--- src/rtl/fwd_scoreboard_if.sv ---
// Bypass/interlock bus between the D stage and fwd_scoreboard.
// Packed [port][bit] arrays are bit-identical to the flat p*W +: W layout.
interface fwd_scoreboard_if #(
  parameter int DW    = 32,
  parameter int AW    = 5,
  parameter int NRD   = 2,
  parameter int DEPTH = 3
);
  localparam int SW = $clog2(DEPTH + 1);
  localparam int RW = (DEPTH > 1) ? $clog2(DEPTH) : 1;

  logic                      iss_valid;
  logic [AW-1:0]             iss_dst;
  logic [RW-1:0]             iss_rdy;
  logic                      freeze;
  logic                      flush;
  logic [DEPTH-1:0][DW-1:0]  stg_res;
  logic [NRD-1:0][AW-1:0]    rd_addr;
  logic [NRD-1:0][DW-1:0]    rd_rf;
  logic [NRD-1:0][DW-1:0]    rd_data;
  logic [NRD-1:0][SW-1:0]    rd_sel;
  logic                      stall;
  logic [31:0]               stall_cnt;

  modport master (
    output iss_valid, iss_dst, iss_rdy, freeze, flush, stg_res, rd_addr, rd_rf,
    input  rd_data, rd_sel, stall, stall_cnt
  );
  modport slave (
    input  iss_valid, iss_dst, iss_rdy, freeze, flush, stg_res, rd_addr, rd_rf,
    output rd_data, rd_sel, stall, stall_cnt
  );
endinterface

--- src/rtl/fwd_scoreboard.sv ---
// Operand bypass + load-use interlock over DEPTH producer stages and NRD read ports.
// Optional: define FWD_STATS_EN to build the stall-cycle counter.

// Per-port lookup: youngest valid matching producer wins.
module fwd_port #(
  parameter int DW    = 32,
  parameter int AW    = 5,
  parameter int DEPTH = 3,
  parameter int SW    = 2,
  parameter int RW    = 2
) (
  input  logic [AW-1:0]             addr,
  input  logic [DW-1:0]             rf,
  input  logic [DEPTH-1:0]          vld,
  input  logic [DEPTH-1:0][AW-1:0]  dst,
  input  logic [DEPTH-1:0][RW-1:0]  rdy,
  input  logic [DEPTH-1:0][DW-1:0]  res,
  output logic [DW-1:0]             data,
  output logic [SW-1:0]             sel,
  output logic                      pend
);
  always_comb begin
    data = rf;
    sel  = '0;
    pend = 1'b0;
    // Scan oldest to youngest so the youngest match is the one left standing.
    for (int s = DEPTH - 1; s >= 0; s--) begin
      if (vld[s] && (dst[s] == addr) && (addr != '0)) begin
        data = res[s];
        sel  = SW'(s + 1);
        pend = (s < int'(rdy[s]));
      end
    end
  end
endmodule

module fwd_scoreboard #(
  parameter int DW    = 32,
  parameter int AW    = 5,
  parameter int NRD   = 2,
  parameter int DEPTH = 3
) (
  input logic         clk,
  input logic         reset,
  fwd_scoreboard_if.slave bus
);
  localparam int SW = $clog2(DEPTH + 1);
  localparam int RW = (DEPTH > 1) ? $clog2(DEPTH) : 1;

  logic [DEPTH-1:0]          vld_pipe;
  logic [DEPTH-1:0][AW-1:0]  dst_pipe;
  logic [DEPTH-1:0][RW-1:0]  rdy_pipe;
  logic [NRD-1:0]            pend;
  logic [NRD-1:0][DW-1:0]    rd_data_w;
  logic [NRD-1:0][SW-1:0]    rd_sel_w;

  always_ff @(posedge clk) begin
    if (reset) begin
      vld_pipe <= '0;
      dst_pipe <= '0;
      rdy_pipe <= '0;
    end else if (!bus.freeze) begin
      // A stalled or flushed D-stage instruction leaves a bubble behind.
      vld_pipe[0] <= bus.iss_valid & ~bus.stall & ~bus.flush & (bus.iss_dst != '0);
      dst_pipe[0] <= bus.iss_dst;
      rdy_pipe[0] <= bus.iss_rdy;
      for (int s = 1; s < DEPTH; s++) begin
        vld_pipe[s] <= vld_pipe[s-1] & ~(bus.flush && (s == 1));
        dst_pipe[s] <= dst_pipe[s-1];
        rdy_pipe[s] <= rdy_pipe[s-1];
      end
    end
  end

  for (genvar p = 0; p < NRD; p++) begin : g_port
    fwd_port #(.DW(DW), .AW(AW), .DEPTH(DEPTH), .SW(SW), .RW(RW)) u_port (
      .addr (bus.rd_addr[p]),
      .rf   (bus.rd_rf[p]),
      .vld  (vld_pipe),
      .dst  (dst_pipe),
      .rdy  (rdy_pipe),
      .res  (bus.stg_res),
      .data (rd_data_w[p]),
      .sel  (rd_sel_w[p]),
      .pend (pend[p])
    );
  end

  assign bus.rd_data = rd_data_w;
  assign bus.rd_sel  = rd_sel_w;
  assign bus.stall   = |pend;

`ifdef FWD_STATS_EN
  logic [31:0] stall_cnt_q;
  always_ff @(posedge clk) begin
    if (reset)                         stall_cnt_q <= '0;
    else if (bus.stall && !bus.freeze) stall_cnt_q <= stall_cnt_q + 32'd1;
  end
  assign bus.stall_cnt = stall_cnt_q;
`else
  assign bus.stall_cnt = '0;
`endif
endmodule

--- src/flat_wrapper.sv ---
// flat-port wrapper written by rule: the top's interface ports become plain ports
module fwd_scoreboard_flat 
#(
  parameter int DW    = 32,
  parameter int AW    = 5,
  parameter int NRD   = 2,
  parameter int DEPTH = 3
)
  (clk, reset, bus_iss_valid, bus_iss_dst, bus_iss_rdy, bus_freeze, bus_flush, bus_stg_res, bus_rd_addr, bus_rd_rf, bus_rd_data, bus_rd_sel, bus_stall, bus_stall_cnt);
  fwd_scoreboard_if #(.DW(DW), .AW(AW), .NRD(NRD), .DEPTH(DEPTH)) bus_i ();
  input logic clk;
  input logic reset;
  input wire logic [$bits(bus_i.iss_valid)-1:0] bus_iss_valid;
  input wire logic [$bits(bus_i.iss_dst)-1:0] bus_iss_dst;
  input wire logic [$bits(bus_i.iss_rdy)-1:0] bus_iss_rdy;
  input wire logic [$bits(bus_i.freeze)-1:0] bus_freeze;
  input wire logic [$bits(bus_i.flush)-1:0] bus_flush;
  input wire logic [$bits(bus_i.stg_res)-1:0] bus_stg_res;
  input wire logic [$bits(bus_i.rd_addr)-1:0] bus_rd_addr;
  input wire logic [$bits(bus_i.rd_rf)-1:0] bus_rd_rf;
  output wire logic [$bits(bus_i.rd_data)-1:0] bus_rd_data;
  output wire logic [$bits(bus_i.rd_sel)-1:0] bus_rd_sel;
  output wire logic [$bits(bus_i.stall)-1:0] bus_stall;
  output wire logic [$bits(bus_i.stall_cnt)-1:0] bus_stall_cnt;
  assign bus_i.iss_valid = bus_iss_valid;
  assign bus_i.iss_dst = bus_iss_dst;
  assign bus_i.iss_rdy = bus_iss_rdy;
  assign bus_i.freeze = bus_freeze;
  assign bus_i.flush = bus_flush;
  assign bus_i.stg_res = bus_stg_res;
  assign bus_i.rd_addr = bus_rd_addr;
  assign bus_i.rd_rf = bus_rd_rf;
  assign bus_rd_data = bus_i.rd_data;
  assign bus_rd_sel = bus_i.rd_sel;
  assign bus_stall = bus_i.stall;
  assign bus_stall_cnt = bus_i.stall_cnt;
  fwd_scoreboard #(.DW(DW), .AW(AW), .NRD(NRD), .DEPTH(DEPTH)) u_core (.clk(clk), .reset(reset), .bus(bus_i));
endmodule
--- config.mk ---
export PLATFORM = ihp-sg13g2
export DESIGN_NAME = fwd_scoreboard_flat
export DESIGN_NICKNAME = d
export VERILOG_FILES = /design/src/rtl/fwd_scoreboard_if.sv /design/src/rtl/fwd_scoreboard.sv /design/src/flat_wrapper.sv
export SDC_FILE = /design/constraint.sdc
export NUM_CORES = 1
export LEC_CHECK = 0
export ABC_CLOCK_PERIOD_IN_PS = 1380
export BUFFER_PORTS_ARGS = -buffer_cell sg13g2_buf_2
export CAP_MARGIN = 0
export CELL_PAD_IN_SITES_DETAIL_PLACEMENT = 1
export CELL_PAD_IN_SITES_GLOBAL_PLACEMENT = 1
export CORE_ASPECT_RATIO = 2
export CORE_UTILIZATION = 34
export CTS_BUF_LIST = sg13g2_buf_8 sg13g2_buf_16
export DETAILED_ROUTE_END_ITERATION = 10
export PLACE_DENSITY_LB_ADDON = 0.1
export SLEW_MARGIN = 40
export SYNTH_ARGS = -nofsm -noshare
export SYNTH_HDL_FRONTEND = slang
export SYNTH_SLANG_ARGS = --single-unit
--- constraint.sdc ---
create_clock -name clk -period 1.38 [get_ports clk]
set_input_delay 0.138 -clock clk [delete_from_list [all_inputs] [get_ports clk]]
set_output_delay 0.138 -clock clk [all_outputs]
set_load 0.1 [all_outputs]
==> qor.json, run 1 <==
{
  "status": {
    "result_of_the_run": "finished, violations left",
    "violations": "setup timing"
  },
  "power": {
    "largest_vdd_supply_drop_mv": 3.53,
    "pwr_density_cell_mw_per_mm2": 233,
    "p_total_mw": 2.96,
    "static-leakage-power_nw": 503
  },
  "worst_setup_path": {
    "crit_chain": "xor2_1 -> nor4_2 -> nand4_1 -> buf_4 -> buf_4 -> mux2_1 -> mux2_1 -> mux2_2 -> buf_16",
    "setup.worst_path.start_class": "flip-flop",
    "r2r.worst_path.cells": 11,
    "rr_startpoint": "u_core.dst_pipe[10]",
    "critical_path.slowest_cell": "sg13g2_nor4_2",
    "worstPathRequired_ps": 1240,
    "crit_arrival_ps": 1610,
    "cp_max_fo": 6,
    "setup_crit_end_kind": "output port",
    "setup.reg_to_reg.worst_slack_ps": -90,
    "cp_slowest_stage_delay_ps": 210,
    "r2r_end": "u_core.vld_pipe[0]",
    "path_class": "flip-flop to output port"
  },
  "yosys": {
    "synth_compound_area_share_pct": 4.30,
    "ys_types": 29,
    "dominant_combinational_cell_family_by_area_after_synthesis": "multiplexers",
    "synth_most_common_cell": "sg13g2_mux2_1",
    "synth_cells": 425,
    "yosys.area_share.simple_pct": 9.80,
    "synth-warning-count": 1,
    "post_synth_instance_area_sq_mm": 0.00679,
    "synthMuxAreaShare_pct": 51.5,
    "synth_sequential_area_ratio_pct": 17.3,
    "synth_top_area_cell": "sg13g2_mux2_1",
    "primary_flip_flop_cell_chosen_by_synthesis_mapping": "sg13g2_dfrbpq_1",
    "synth_seq_cells": 24,
    "synth_top_cell_area_share_pct": 51.5,
    "postSynthAreaPerCell_sq_um": 16.0,
    "synthTopCellsByCount": "sg13g2_mux2_1, sg13g2_nand2_1, sg13g2_buf_1",
    "synthXorXnorAreaFrac_pct": 6.41,
    "largest_cells_by_area_after_synthesis": "sg13g2_mux2_1, sg13g2_dfrbpq_1, sg13g2_nand2_1"
  },
  "floorplan": {
    "n_tap_cell": 0,
    "initial_core_util_pct": 34.8,
    "dieWidth_um": 135,
    "top_level_ports": 283,
    "rows": 52,
    "floorplan.die_area_sq_mm": 0.0317,
    "fp.dieH_um": 235,
    "core_sq_mm": 0.0195
  },
  "clock_network": {
    "clk_pin_slew_ps": 30,
    "cts_sink_count": 24,
    "cts_tree": "done",
    "h_tree_depth": 2,
    "cts-root-to-sink-buffers": 2,
    "latest_clock_arrival_within_the_worst_skew_pair_ps": 150,
    "root_buffer": "sg13g2_buf_8",
    "cts_inserted_buffers": 5,
    "cts_hold_buffers": 0
  },
  "placement": {
    "detailedPlace.worstSlack_ps": -287,
    "placement.cell_area_sq_mm": 0.0123,
    "buffer_ports.inserted": 250,
    "place_hpwl_mm": 24.5,
    "gp_congestion": 0.548
  },
  "global_routing": {
    "grt_first_pass_wirelength_mm": 38.3,
    "grt-ovfl-total": 0,
    "via_count_of_the_first_global_routing_pass": 4427,
    "overall_track_demand_over_capacity_in_global_routing_pct": 11.5,
    "grt_max_degree": 9,
    "grt_antenna_before_repair": 0
  },
  "sta": {
    "finalHoldViolations": 0,
    "max_slew.worst_pin.slew_ps": 208,
    "achievable-frequency_mhz": 574,
    "drv_slew": 0,
    "finalClockSkew_ps": 1.76,
    "time_the_final_worst_path_needs_with_i_o_delays_and_setup_ps": 1740,
    "timing.max_slew.rel_slack_pct": 91.7,
    "fanout_violations": 0,
    "finalWorstSetupSlack_ps": -364,
    "finalSetupViolations": 70,
    "finalCritPeriodShare_pct": 126,
    "rsz_0062_raised_after_global_routing": "true"
  },
  "layout": {
    "area_growth_pct": 87.1,
    "drive_above_1_share_pct": 49.5,
    "fillers": 1238,
    "n_antenna_cell": 0,
    "multiInputGateArea_sq_mm": 0.00506,
    "design_area_sq_mm": 0.0127,
    "design.final.nets": 949,
    "sequential_cell_area_sq_mm": 0.00119
  },
  "route": {
    "detail_route.iter0.violations": 221,
    "postRouteAntennaNets": 0,
    "detail_route.drc_violations": 0,
    "post_drt_wl_per_cell_um": 35.9,
    "vias_after_detailed_routing": 4124,
    "wl_mm": 27.6,
    "number_of_search_and_repair_iterations_in_the_first_detailed_routing_pass": 4,
    "route.detailed.vias_per_inst": 5.37
  },
  "hold_path": {
    "worstHoldPathType": "input pin to flip-flop",
    "min_path_cells": 2,
    "whs_endpoint": "u_core.rdy_pipe[1]",
    "min-delay-start": "reset"
  },
  "flow_run": {
    "max-cap-violations": 0
  }
}
area by class of cell:
cell class | instances | share of cell area, %
clock buffer | 5 | 0.928
clock inverter | 3 | 0.128
inverter | 5 | 0.214
multi-input combinational | 330 | 39.8
sequential | 24 | 9.38
tie | 56 | 3.20
timing repair buffer | 345 | 46.4
cell families (layout without fill, tap and decap cells):
group / after synthesis / in the layout
flip-flops: 24 / 24
AO/OA/AOI/OAI: 31 / 31
XOR/XNOR: 30 / 30
other: 2 / 56
multiplexers: 193 / 193
AND/OR/NAND/NOR: 76 / 76
buffers and inverters: 69 / 358
worst max-delay path by stage:
stage,from,to,cells past startpoint
6_report,u_core.dst_pipe[11],bus_rd_data[8],9
5_1_grt,u_core.dst_pipe[11],bus_rd_data[20],9
4_1_cts,u_core.dst_pipe[10],bus_rd_data[16],9
3_5_place_dp,bus_rd_addr[2],bus_rd_data[20],10
3_3_place_gp,bus_rd_addr[2],bus_rd_data[20],10
2_1_floorplan,u_core.dst_pipe[10],bus_rd_sel[2],6
per-stage QoR:
stage	hold WS (ps)	util [%]	std cells	TNS [ps]
global route	171	65.1	768	-30500
detailed placement	307	63.2	749	-15210
global placement	286	63.2	749	-10730
floorplan	251	-	479	-1950
finish	168	65.1	768	-21780
CTS	166	64.6	765	-24490
layout by cell type, fill, tap and decap left out, types with 15 or more instances in the layout:
cell type / netlist / routed
sg13g2_nand2_1: 48 / 46
sg13g2_tielo: 1 / 32
sg13g2_xor2_1: 24 / 24
sg13g2_buf_1: 44 / 52
sg13g2_dfrbpq_1: 24 / 15
sg13g2_buf_16: 3 / 72
sg13g2_buf_4: 5 / 21
sg13g2_mux2_1: 193 / 129
sg13g2_tiehi: 1 / 24
sg13g2_buf_2: 9 / 191
sg13g2_a21oi_1: 25 / 23
sg13g2_mux2_2: 0 / 64
flip-flops by register name, indices dropped and copies added, names as in the netlist:
name	count
u_core.dst_pipe	15
u_core.rdy_pipe	6
u_core.vld_pipe	3
critical path, delay by kind of cell (launching register included):
kind | cells | cell delay [ps]
xor+xnor | 1 | 120
simple gates | 2 | 350
mux | 3 | 420
buf+inv | 3 | 370
flops | 1 | 190
where the power goes:
part | internal [mW] | switching [mW]
sequential | 0.970 | 0.0137
combinational | 0.697 | 0.819
clock | 0.274 | 0.184
metal layers:
layer | track usage [%] | wire (um) | up-vias
Metal1 | - | - | 2133
Metal2 | 29.6 | 14900 | 1924
Metal3 | 17.2 | 12200 | 67
Metal4 | 0.318 | 475 | 0
Metal5 | 0 | 0 | -
what timing repair did:
action,in CTS,in global routing
gates resized for setup,13,8
endpoints found under the setup margin,70,70
setup buffers,12,4
cloned,0,0
hold endpoints to repair,0,0
pin swaps,14,9
(Power assumes the default switching activity.)
==> run 2, diff against run 1 <==
Settings changed: RECOVER_POWER set to 100.
==> run 2 against run 1 <==
The flow still finishes with violations (setup timing). Count of clock-buffer cells in the layout unchanged. Sequential power about the same. First-iteration DRC count unchanged. Clock power about the same. Combinational power about the same. Clock skew about the same. Sequential share of layout area about the same. Cell area about the same. Critical path type unchanged. Critical endpoint unchanged. Highest routed layer unchanged.
==> qor.json, run 2 (synthesis gave the netlist of run 1 again) <==
{
  "clock_network": {
    "cts_sink_count": {"value": 24, "change": "unchanged"},
    "cts-root-to-sink-buffers": {"value": 2, "change": "unchanged"},
    "cts_inserted_buffers": {"value": 5, "change": "unchanged"},
    "cts_tree": "done",
    "h_tree_depth": {"value": 2, "change": "unchanged"},
    "root_buffer": "sg13g2_buf_8",
    "latest_clock_arrival_within_the_worst_skew_pair": {"value": 150, "unit": "ps", "change": "about the same"},
    "clk_pin_slew": {"value": 30, "unit": "ps", "change": "about the same"}
  },
  "route": {
    "number_of_search_and_repair_iterations_in_the_first_detailed_routing_pass": {"value": 4, "change": "unchanged"},
    "vias_after_detailed_routing": {"value": 4126, "change": "+0.048%"},
    "postRouteAntennaNets": {"value": 0, "change": "unchanged"},
    "dr_wl_metal3": {"value": 12.2, "unit": "mm", "change": "unchanged"},
    "wl": {"value": 27.6, "unit": "mm", "change": "about the same"},
    "route.detailed.vias_per_inst": {"value": 5.37, "change": "about the same"},
    "post_drt_wl_per_cell": {"value": 35.9, "unit": "um", "change": "about the same"},
    "route.metal4.wl": {"value": 483, "unit": "um", "change": "+1.7%"},
    "detail_route.iter0.violations": {"value": 221, "change": "unchanged"},
    "detail_route.drc_violations": {"value": 0, "change": "unchanged"},
    "wirelength_metal2": {"value": 14.9, "unit": "mm", "change": "about the same"}
  },
  "placement": {
    "gp_congestion": {"value": 0.548, "change": "unchanged"},
    "detailedPlace.worstSlack": {"value": -287, "unit": "ps", "change": "unchanged"},
    "buffer_ports.inserted": {"value": 250, "change": "unchanged"},
    "placement.cell_area": {"value": 0.0123, "unit": "sq mm", "change": "unchanged"},
    "place.detailed.instances": {"value": 749, "change": "unchanged"},
    "place_hpwl": {"value": 24.5, "unit": "mm", "change": "unchanged"}
  },
  "floorplan": {
    "core": {"value": 0.0195, "unit": "sq mm", "change": "unchanged"},
    "rows": {"value": 52, "change": "unchanged"},
    "fp.dieH": {"value": 235, "unit": "um", "change": "unchanged"},
    "initial_core_util": {"value": 34.8, "unit": "%", "change": "unchanged"},
    "floorplan.die_area": {"value": 0.0317, "unit": "sq mm", "change": "unchanged"},
    "n_tap_cell": {"value": 0, "change": "unchanged"},
    "dieWidth": {"value": 135, "unit": "um", "change": "unchanged"},
    "top_level_ports": {"value": 283, "change": "unchanged"}
  },
  "layout": {
    "n_antenna_cell": {"value": 0, "change": "unchanged"},
    "final_common_cell": "sg13g2_buf_2",
    "design.final.nets": {"value": 949, "change": "unchanged"},
    "drive_above_1_share": {"value": 49.3, "unit": "%", "change": "-0.13 points"},
    "design_area": {"value": 0.0127, "unit": "sq mm", "change": "about the same"},
    "mostFrequentLayoutCells": "sg13g2_buf_2, sg13g2_mux2_1, sg13g2_buf_16",
    "area_growth": {"value": 87.1, "unit": "%", "change": "about the same"},
    "register_with_the_highest_flop_count": "u_core.dst_pipe",
    "reg_top3": "u_core.dst_pipe: 15 flops, u_core.rdy_pipe: 6 flops, u_core.vld_pipe: 3 flops",
    "instances_no_fill": {"value": 768, "change": "unchanged"},
    "fillers": {"value": 1237, "change": "-0.081%"},
    "largest_register_ff_count": {"value": 15, "change": "unchanged"}
  },
  "worst_setup_path": {
    "worstPathRequired": {"value": 1240, "unit": "ps", "change": "about the same"},
    "crit_arrival": {"value": 1610, "unit": "ps", "change": "about the same"},
    "cp_max_fo": {"value": 6, "change": "unchanged"},
    "r2r_end": "u_core.vld_pipe[0]",
    "setup.reg_to_reg.worst_slack": {"value": -90, "unit": "ps", "change": "about the same"},
    "setup.worst_path.start_class": "flip-flop",
    "path_class": "flip-flop to output port",
    "r2r.worst_path.cells": {"value": 11, "change": "unchanged"},
    "setup_crit_end_kind": "output port",
    "rr_startpoint": "u_core.dst_pipe[10]"
  },
  "global_routing": {
    "grt-ovfl-total": {"value": 0, "change": "unchanged"},
    "overall_track_demand_over_capacity_in_global_routing": {"value": 11.5, "unit": "%", "change": "unchanged"},
    "grt_max_degree": {"value": 9, "change": "unchanged"},
    "via_count_of_the_first_global_routing_pass": {"value": 4427, "change": "unchanged"},
    "grt_first_pass_wirelength": {"value": 38.3, "unit": "mm", "change": "unchanged"},
    "grt_antenna_before_repair": {"value": 0, "change": "unchanged"}
  },
  "sta": {
    "drv_slew": {"value": 0, "change": "unchanged"},
    "timing.max_slew.rel_slack": {"value": 91.7, "unit": "%", "change": "unchanged"},
    "finalWorstSetupSlack": {"value": -364, "unit": "ps", "change": "unchanged"},
    "finalHoldViolations": {"value": 0, "change": "unchanged"},
    "achievable-frequency": {"value": 574, "unit": "MHz", "change": "unchanged"},
    "finalCritPeriodShare": {"value": 126, "unit": "%", "change": "unchanged"},
    "finalClockSkew": {"value": 1.76, "unit": "ps", "change": "-0.0000100 ps"},
    "max_slew.worst_pin.slew": {"value": 208, "unit": "ps", "change": "unchanged"},
    "time_the_final_worst_path_needs_with_i_o_delays_and_setup": {"value": 1740, "unit": "ps", "change": "unchanged"},
    "finalSetupViolations": {"value": 70, "change": "unchanged"},
    "rsz_0062_raised_after_global_routing": "true",
    "fanout_violations": {"value": 0, "change": "unchanged"}
  },
  "hold_path": {
    "min-delay-start": "reset",
    "worstHoldPathType": "input pin to flip-flop",
    "min_path_cells": {"value": 2, "change": "unchanged"},
    "whs_endpoint": "u_core.rdy_pipe[1]"
  },
  "status": {
    "violations": "setup timing",
    "result_of_the_run": "finished, violations left"
  },
  "power": {
    "static-leakage-power": {"value": 503, "unit": "nW", "change": "about the same"},
    "pwr_density_cell": {"value": 233, "unit": "mW/mm^2", "change": "about the same"},
    "largest_vdd_supply_drop": {"value": 3.53, "unit": "mV", "change": "about the same"}
  },
  "flow_run": {
    "max-cap-violations": {"value": 0, "change": "unchanged"}
  }
}
==> run 2: cell types whose count changed in the layout (fill, tap and decap cells not counted) <==
cell	previous run	this run
sg13g2_buf_1	52	53
sg13g2_buf_2	191	190
==> run 2: worst max path at each step <==
stage / start / endpoint / depth (start not counted)
3_5_place_dp: bus_rd_addr[2] / bus_rd_data[20] / 10
6_report: u_core.dst_pipe[11] / bus_rd_data[8] / 9
3_3_place_gp: bus_rd_addr[2] / bus_rd_data[20] / 10
2_1_floorplan: u_core.dst_pipe[10] / bus_rd_sel[2] / 6
5_1_grt: u_core.dst_pipe[11] / bus_rd_data[20] / 9
4_1_cts: u_core.dst_pipe[10] / bus_rd_data[16] / 9
==> run 2: layout make-up <==
class                      count  area [sq um]  area share, %
clock buffer                   5           118          0.928
multi-input combinational    330          5060           39.8
timing repair buffer         345          5890           46.4
inverter                       5          27.2          0.214
tie                           56           406           3.20
clock inverter                 3          16.3          0.128
sequential                    24          1190           9.38
==> run 2: worst max-delay path: stages (launching register included) <==
cell,delay [ps]
sg13g2_dfrbpq_2,190
sg13g2_xor2_1,120
sg13g2_nor4_2,210
sg13g2_nand4_1,140
sg13g2_buf_4,160
sg13g2_buf_4,110
sg13g2_mux2_1,140
sg13g2_mux2_1,120
sg13g2_mux2_2,160
sg13g2_buf_16,100
==> run 2: per-stage QoR <==
stage | util, % | hold WS [ps] | setup TNS, ps | total power [mW]
6_report | 65.1 | 168 | -21780 | 2.96
3_5_place_dp | 63.2 | 307 | -15210 | 2.49
3_3_place_gp | 63.2 | 286 | -10730 | 2.46
5_1_grt | 65.1 | 171 | -30500 | 3.05
2_1_floorplan | - | 251 | -1950 | 1.78
4_1_cts | 64.6 | 166 | -24490 | 2.96
==> run 2: power breakdown <==
group	switching, mW	internal (mW)
combinational	0.819	0.696
sequential	0.0137	0.970
clock	0.184	0.274
==> run 2: per-layer routing <==
| layer | global-route usage, % | vias up | share of wire [%] |
|---|---|---|---|
| Metal1 | - | 2133 | - |
| Metal3 | 17.2 | 69 | 44 |
| Metal4 | 0.318 | 0 | 1.8 |
| Metal5 | 0 | - | 0 |
| Metal2 | 29.6 | 1924 | 54 |
==> run 2: timing repair <==
item | in CTS | in global routing
endpoints found under the setup margin | 70 | 70
pin swaps | 14 | 9
hold buffers | 0 | 0
gates resized for setup | 13 | 8
setup buffers | 12 | 4
==> run 3, diff against run 2 <==
Settings changed: CORE_ASPECT_RATIO 2 to not set, CTS_BUF_LIST sg13g2_buf_8 sg13g2_buf_16 to sg13g2_buf_4.
==> run 3 against run 2 <==
The flow still finishes with violations (setup timing). Combinational power is essentially flat. Worst hold slack worse by 45 ps. Register-to-register slack about the same. Count of clock-buffer cells in the layout stayed put. Cell area rose by 1.7%. Worst setup slack worse by 80 ps. Critical path depth unchanged. Largest cell class unchanged.
==> qor.json, run 3 (synthesis gave the netlist of run 1 again) <==
{
  "status": {
    "result_of_the_run": "finished, violations left",
    "violations": "setup timing"
  },
  "layout": {
    "area_growth_pct": 90.3,
    "register_with_the_highest_flop_count": "u_core.dst_pipe",
    "drive_above_1_share": {"value": 49.7, "unit": "%", "change": "+0.39 points"},
    "fillers": {"value": 1213, "change": "-1.9%"},
    "largest_register_ff_count": {"value": 15, "change": "unchanged"},
    "instances_no_fill": {"value": 770, "change": "+0.26%"},
    "n_antenna_cell": {"value": 0, "change": "unchanged"},
    "design.final.nets": {"value": 951, "change": "+0.21%"},
    "final_common_cell": "sg13g2_buf_2",
    "mostFrequentLayoutCells": "sg13g2_buf_2, sg13g2_mux2_1, sg13g2_buf_16",
    "reg_top3": "u_core.dst_pipe: 15 flops, u_core.rdy_pipe: 6 flops, u_core.vld_pipe: 3 flops"
  },
  "route": {
    "detail_route.iter0.violations": {"value": 200, "change": "-9.5%"},
    "postRouteAntennaNets": {"value": 0, "change": "unchanged"},
    "wirelength_metal2": {"value": 15.6, "unit": "mm", "change": "+4.5%"},
    "route.detailed.vias_per_inst": {"value": 5.56, "change": "+3.6%"},
    "number_of_search_and_repair_iterations_in_the_first_detailed_routing_pass": {"value": 4, "change": "unchanged"},
    "vias_after_detailed_routing": {"value": 4284, "change": "+3.8%"},
    "detail_route.drc_violations": {"value": 0, "change": "unchanged"},
    "post_drt_wl_per_cell": {"value": 37.0, "unit": "um", "change": "+2.9%"},
    "route.metal4.wl": {"value": 800, "unit": "um", "change": "+66%"},
    "dr_wl_metal3": {"value": 12.1, "unit": "mm", "change": "-1.0%"},
    "wl": {"value": 28.5, "unit": "mm", "change": "+3.2%"}
  },
  "global_routing": {
    "grt_first_pass_wirelength": {"value": 39.8, "unit": "mm", "change": "+3.8%"},
    "grt_max_degree": {"value": 9, "change": "unchanged"},
    "overall_track_demand_over_capacity_in_global_routing": {"value": 11.7, "unit": "%", "change": "+0.29 points"},
    "grt_antenna_before_repair": {"value": 0, "change": "unchanged"},
    "via_count_of_the_first_global_routing_pass": {"value": 4565, "change": "+3.1%"},
    "grt-ovfl-total": {"value": 0, "change": "unchanged"}
  },
  "floorplan": {
    "dieWidth": {"value": 176, "unit": "um", "change": "+31%"},
    "top_level_ports": {"value": 283, "change": "unchanged"},
    "floorplan.die_area": {"value": 0.0311, "unit": "sq mm", "change": "-1.9%"},
    "core": {"value": 0.0197, "unit": "sq mm", "change": "+0.72%"},
    "initial_core_util": {"value": 34.5, "unit": "%", "change": "-0.25 points"},
    "fp.dieH": {"value": 176, "unit": "um", "change": "-25%"},
    "rows": {"value": 37, "change": "-29%"},
    "n_tap_cell": {"value": 0, "change": "unchanged"}
  },
  "placement": {
    "gp_congestion": {"value": 0.552, "change": "+0.66%"},
    "detailedPlace.worstSlack": {"value": -260, "unit": "ps", "change": "+27.0 ps"},
    "place_hpwl": {"value": 24.6, "unit": "mm", "change": "+0.40%"},
    "place.detailed.instances": {"value": 748, "change": "-0.13%"},
    "buffer_ports.inserted": {"value": 250, "change": "unchanged"}
  },
  "worst_setup_path": {
    "crit_arrival": {"value": 1690, "unit": "ps", "change": "+80 ps"},
    "worstPathRequired": {"value": 1240, "unit": "ps", "change": "about the same"},
    "cp_max_fo": {"value": 8, "change": "+2"},
    "path_class": "flip-flop to output port",
    "setup.worst_path.start_class": "flip-flop",
    "setup_crit_end_kind": "output port"
  },
  "clock_network": {
    "cts-root-to-sink-buffers": {"value": 2, "change": "unchanged"},
    "cts_sink_count": {"value": 24, "change": "unchanged"},
    "root_buffer": "sg13g2_buf_4",
    "clk_pin_slew": {"value": 50, "unit": "ps", "change": "+20 ps"},
    "latest_clock_arrival_within_the_worst_skew_pair": {"value": 200, "unit": "ps", "change": "+50 ps"},
    "cts_hold_buffers": {"value": 0, "change": "unchanged"},
    "cts_tree": "done",
    "cts_inserted_buffers": {"value": 5, "change": "unchanged"},
    "h_tree_depth": {"value": 2, "change": "unchanged"}
  },
  "power": {
    "pwr_density_cell": {"value": 218, "unit": "mW/mm^2", "change": "-6.5%"},
    "largest_vdd_supply_drop": {"value": 2.53, "unit": "mV", "change": "-28%"},
    "p_total": {"value": 2.81, "unit": "mW", "change": "-4.9%"},
    "static-leakage-power": {"value": 509, "unit": "nW", "change": "+1.0%"}
  },
  "sta": {
    "timing.max_slew.rel_slack": {"value": 91.4, "unit": "%", "change": "-0.28 points"},
    "finalWorstSetupSlack": {"value": -443, "unit": "ps", "change": "-79.7 ps"},
    "achievable-frequency": {"value": 548, "unit": "MHz", "change": "-4.4%"},
    "finalCritPeriodShare": {"value": 132, "unit": "%", "change": "+5.8 points"},
    "finalHoldViolations": {"value": 0, "change": "unchanged"},
    "rsz_0062_raised_after_global_routing": "true",
    "drv_slew": {"value": 0, "change": "unchanged"},
    "fanout_violations": {"value": 0, "change": "unchanged"},
    "max_slew.worst_pin.slew": {"value": 215, "unit": "ps", "change": "+6.92 ps"},
    "finalSetupViolations": {"value": 70, "change": "unchanged"},
    "finalClockSkew": {"value": 3.83, "unit": "ps", "change": "+2.06 ps"},
    "time_the_final_worst_path_needs_with_i_o_delays_and_setup": {"value": 1820, "unit": "ps", "change": "+79.7 ps"},
    "hold_slack": {"value": 123, "unit": "ps", "change": "-45.2 ps"}
  },
  "flow_run": {
    "max-cap-violations": {"value": 0, "change": "unchanged"}
  },
  "hold_path": {
    "worstHoldPathType": "input pin to flip-flop"
  }
}
[run 3: changes by cell type in the layout (fill, tap and decap cells not counted)]
cell and change:
sg13g2_dfrbpq_1 +1, sg13g2_dfrbpq_2 -1, sg13g2_buf_8 +8, sg13g2_buf_16 +2, sg13g2_buf_4 -1, sg13g2_buf_2 -5, sg13g2_nor4_2 +1, sg13g2_buf_1 -2
sg13g2_nor4_1 -1
[run 3: layout make-up]
cell class	instances	area (sq um)	share of cell area [%]
clock buffer	5	72.6	0.562
clock inverter	3	16.3	0.126
timing repair buffer	347	6140	47.5
multi-input combinational	330	5070	39.2
tie	56	406	3.14
inverter	5	27.2	0.211
sequential	24	1190	9.21
[run 3: metrics by stage]
step	area, sq um	utilization, %	setup TNS, ps
6_report	12900	65.7	-25620
5_1_grt	12900	65.7	-32380
4_1_cts	12800	64.9	-24960
3_5_place_dp	12400	63.0	-13840
3_3_place_gp	12400	63.0	-13440
2_1_floorplan	7320	-	-1950
[run 3: timing repair]
| item | 4_1_cts | 5_1_grt |
|---|---|---|
| gates resized for setup | 28 | 13 |
| setup buffers | 7 | 9 |
| setup endpoints to repair | 70 | 70 |
| pin swaps | 11 | 8 |
[run 3: worst max-delay path: stages, from the launching register on]
cell and delay, ps:
sg13g2_dfrbpq_2 210, sg13g2_xor2_1 110, sg13g2_nor4_2 190, sg13g2_nand4_1 180, sg13g2_buf_8 150, sg13g2_buf_16 90, sg13g2_mux2_1 130, sg13g2_mux2_1 140
sg13g2_mux2_2 180, sg13g2_buf_16 100
[run 3: power by group]
part,internal [mW],switching (mW),total [mW]
Sequential,0.964,0.0141,0.979
Clock,0.141,0.168,0.309
Combinational,0.696,0.828,1.52
Total,1.80,1.01,2.81
[run 3: routing by layer]
metal	share of wire (%)	global-route usage (%)	up-vias
Metal2	55	30.3	2045
Metal5	0	0	-
Metal1	-	-	2137
Metal4	2.8	0.277	0
Metal3	43	17.8	102
[run 3: final timing paths]
check | startpoint | endpoint | slack (ps) | cells past startpoint
setup / recovery | u_core.dst_pipe[14] | bus_rd_data[19] | -440 | 9
hold / removal | bus_iss_rdy[1] | u_core.rdy_pipe[1] | 120 | 3
setup reg to reg | u_core.dst_pipe[14] | u_core.vld_pipe[0] | -90 | 10
hold reg to reg | u_core.rdy_pipe[4] | u_core.rdy_pipe[4] | 310 | 2
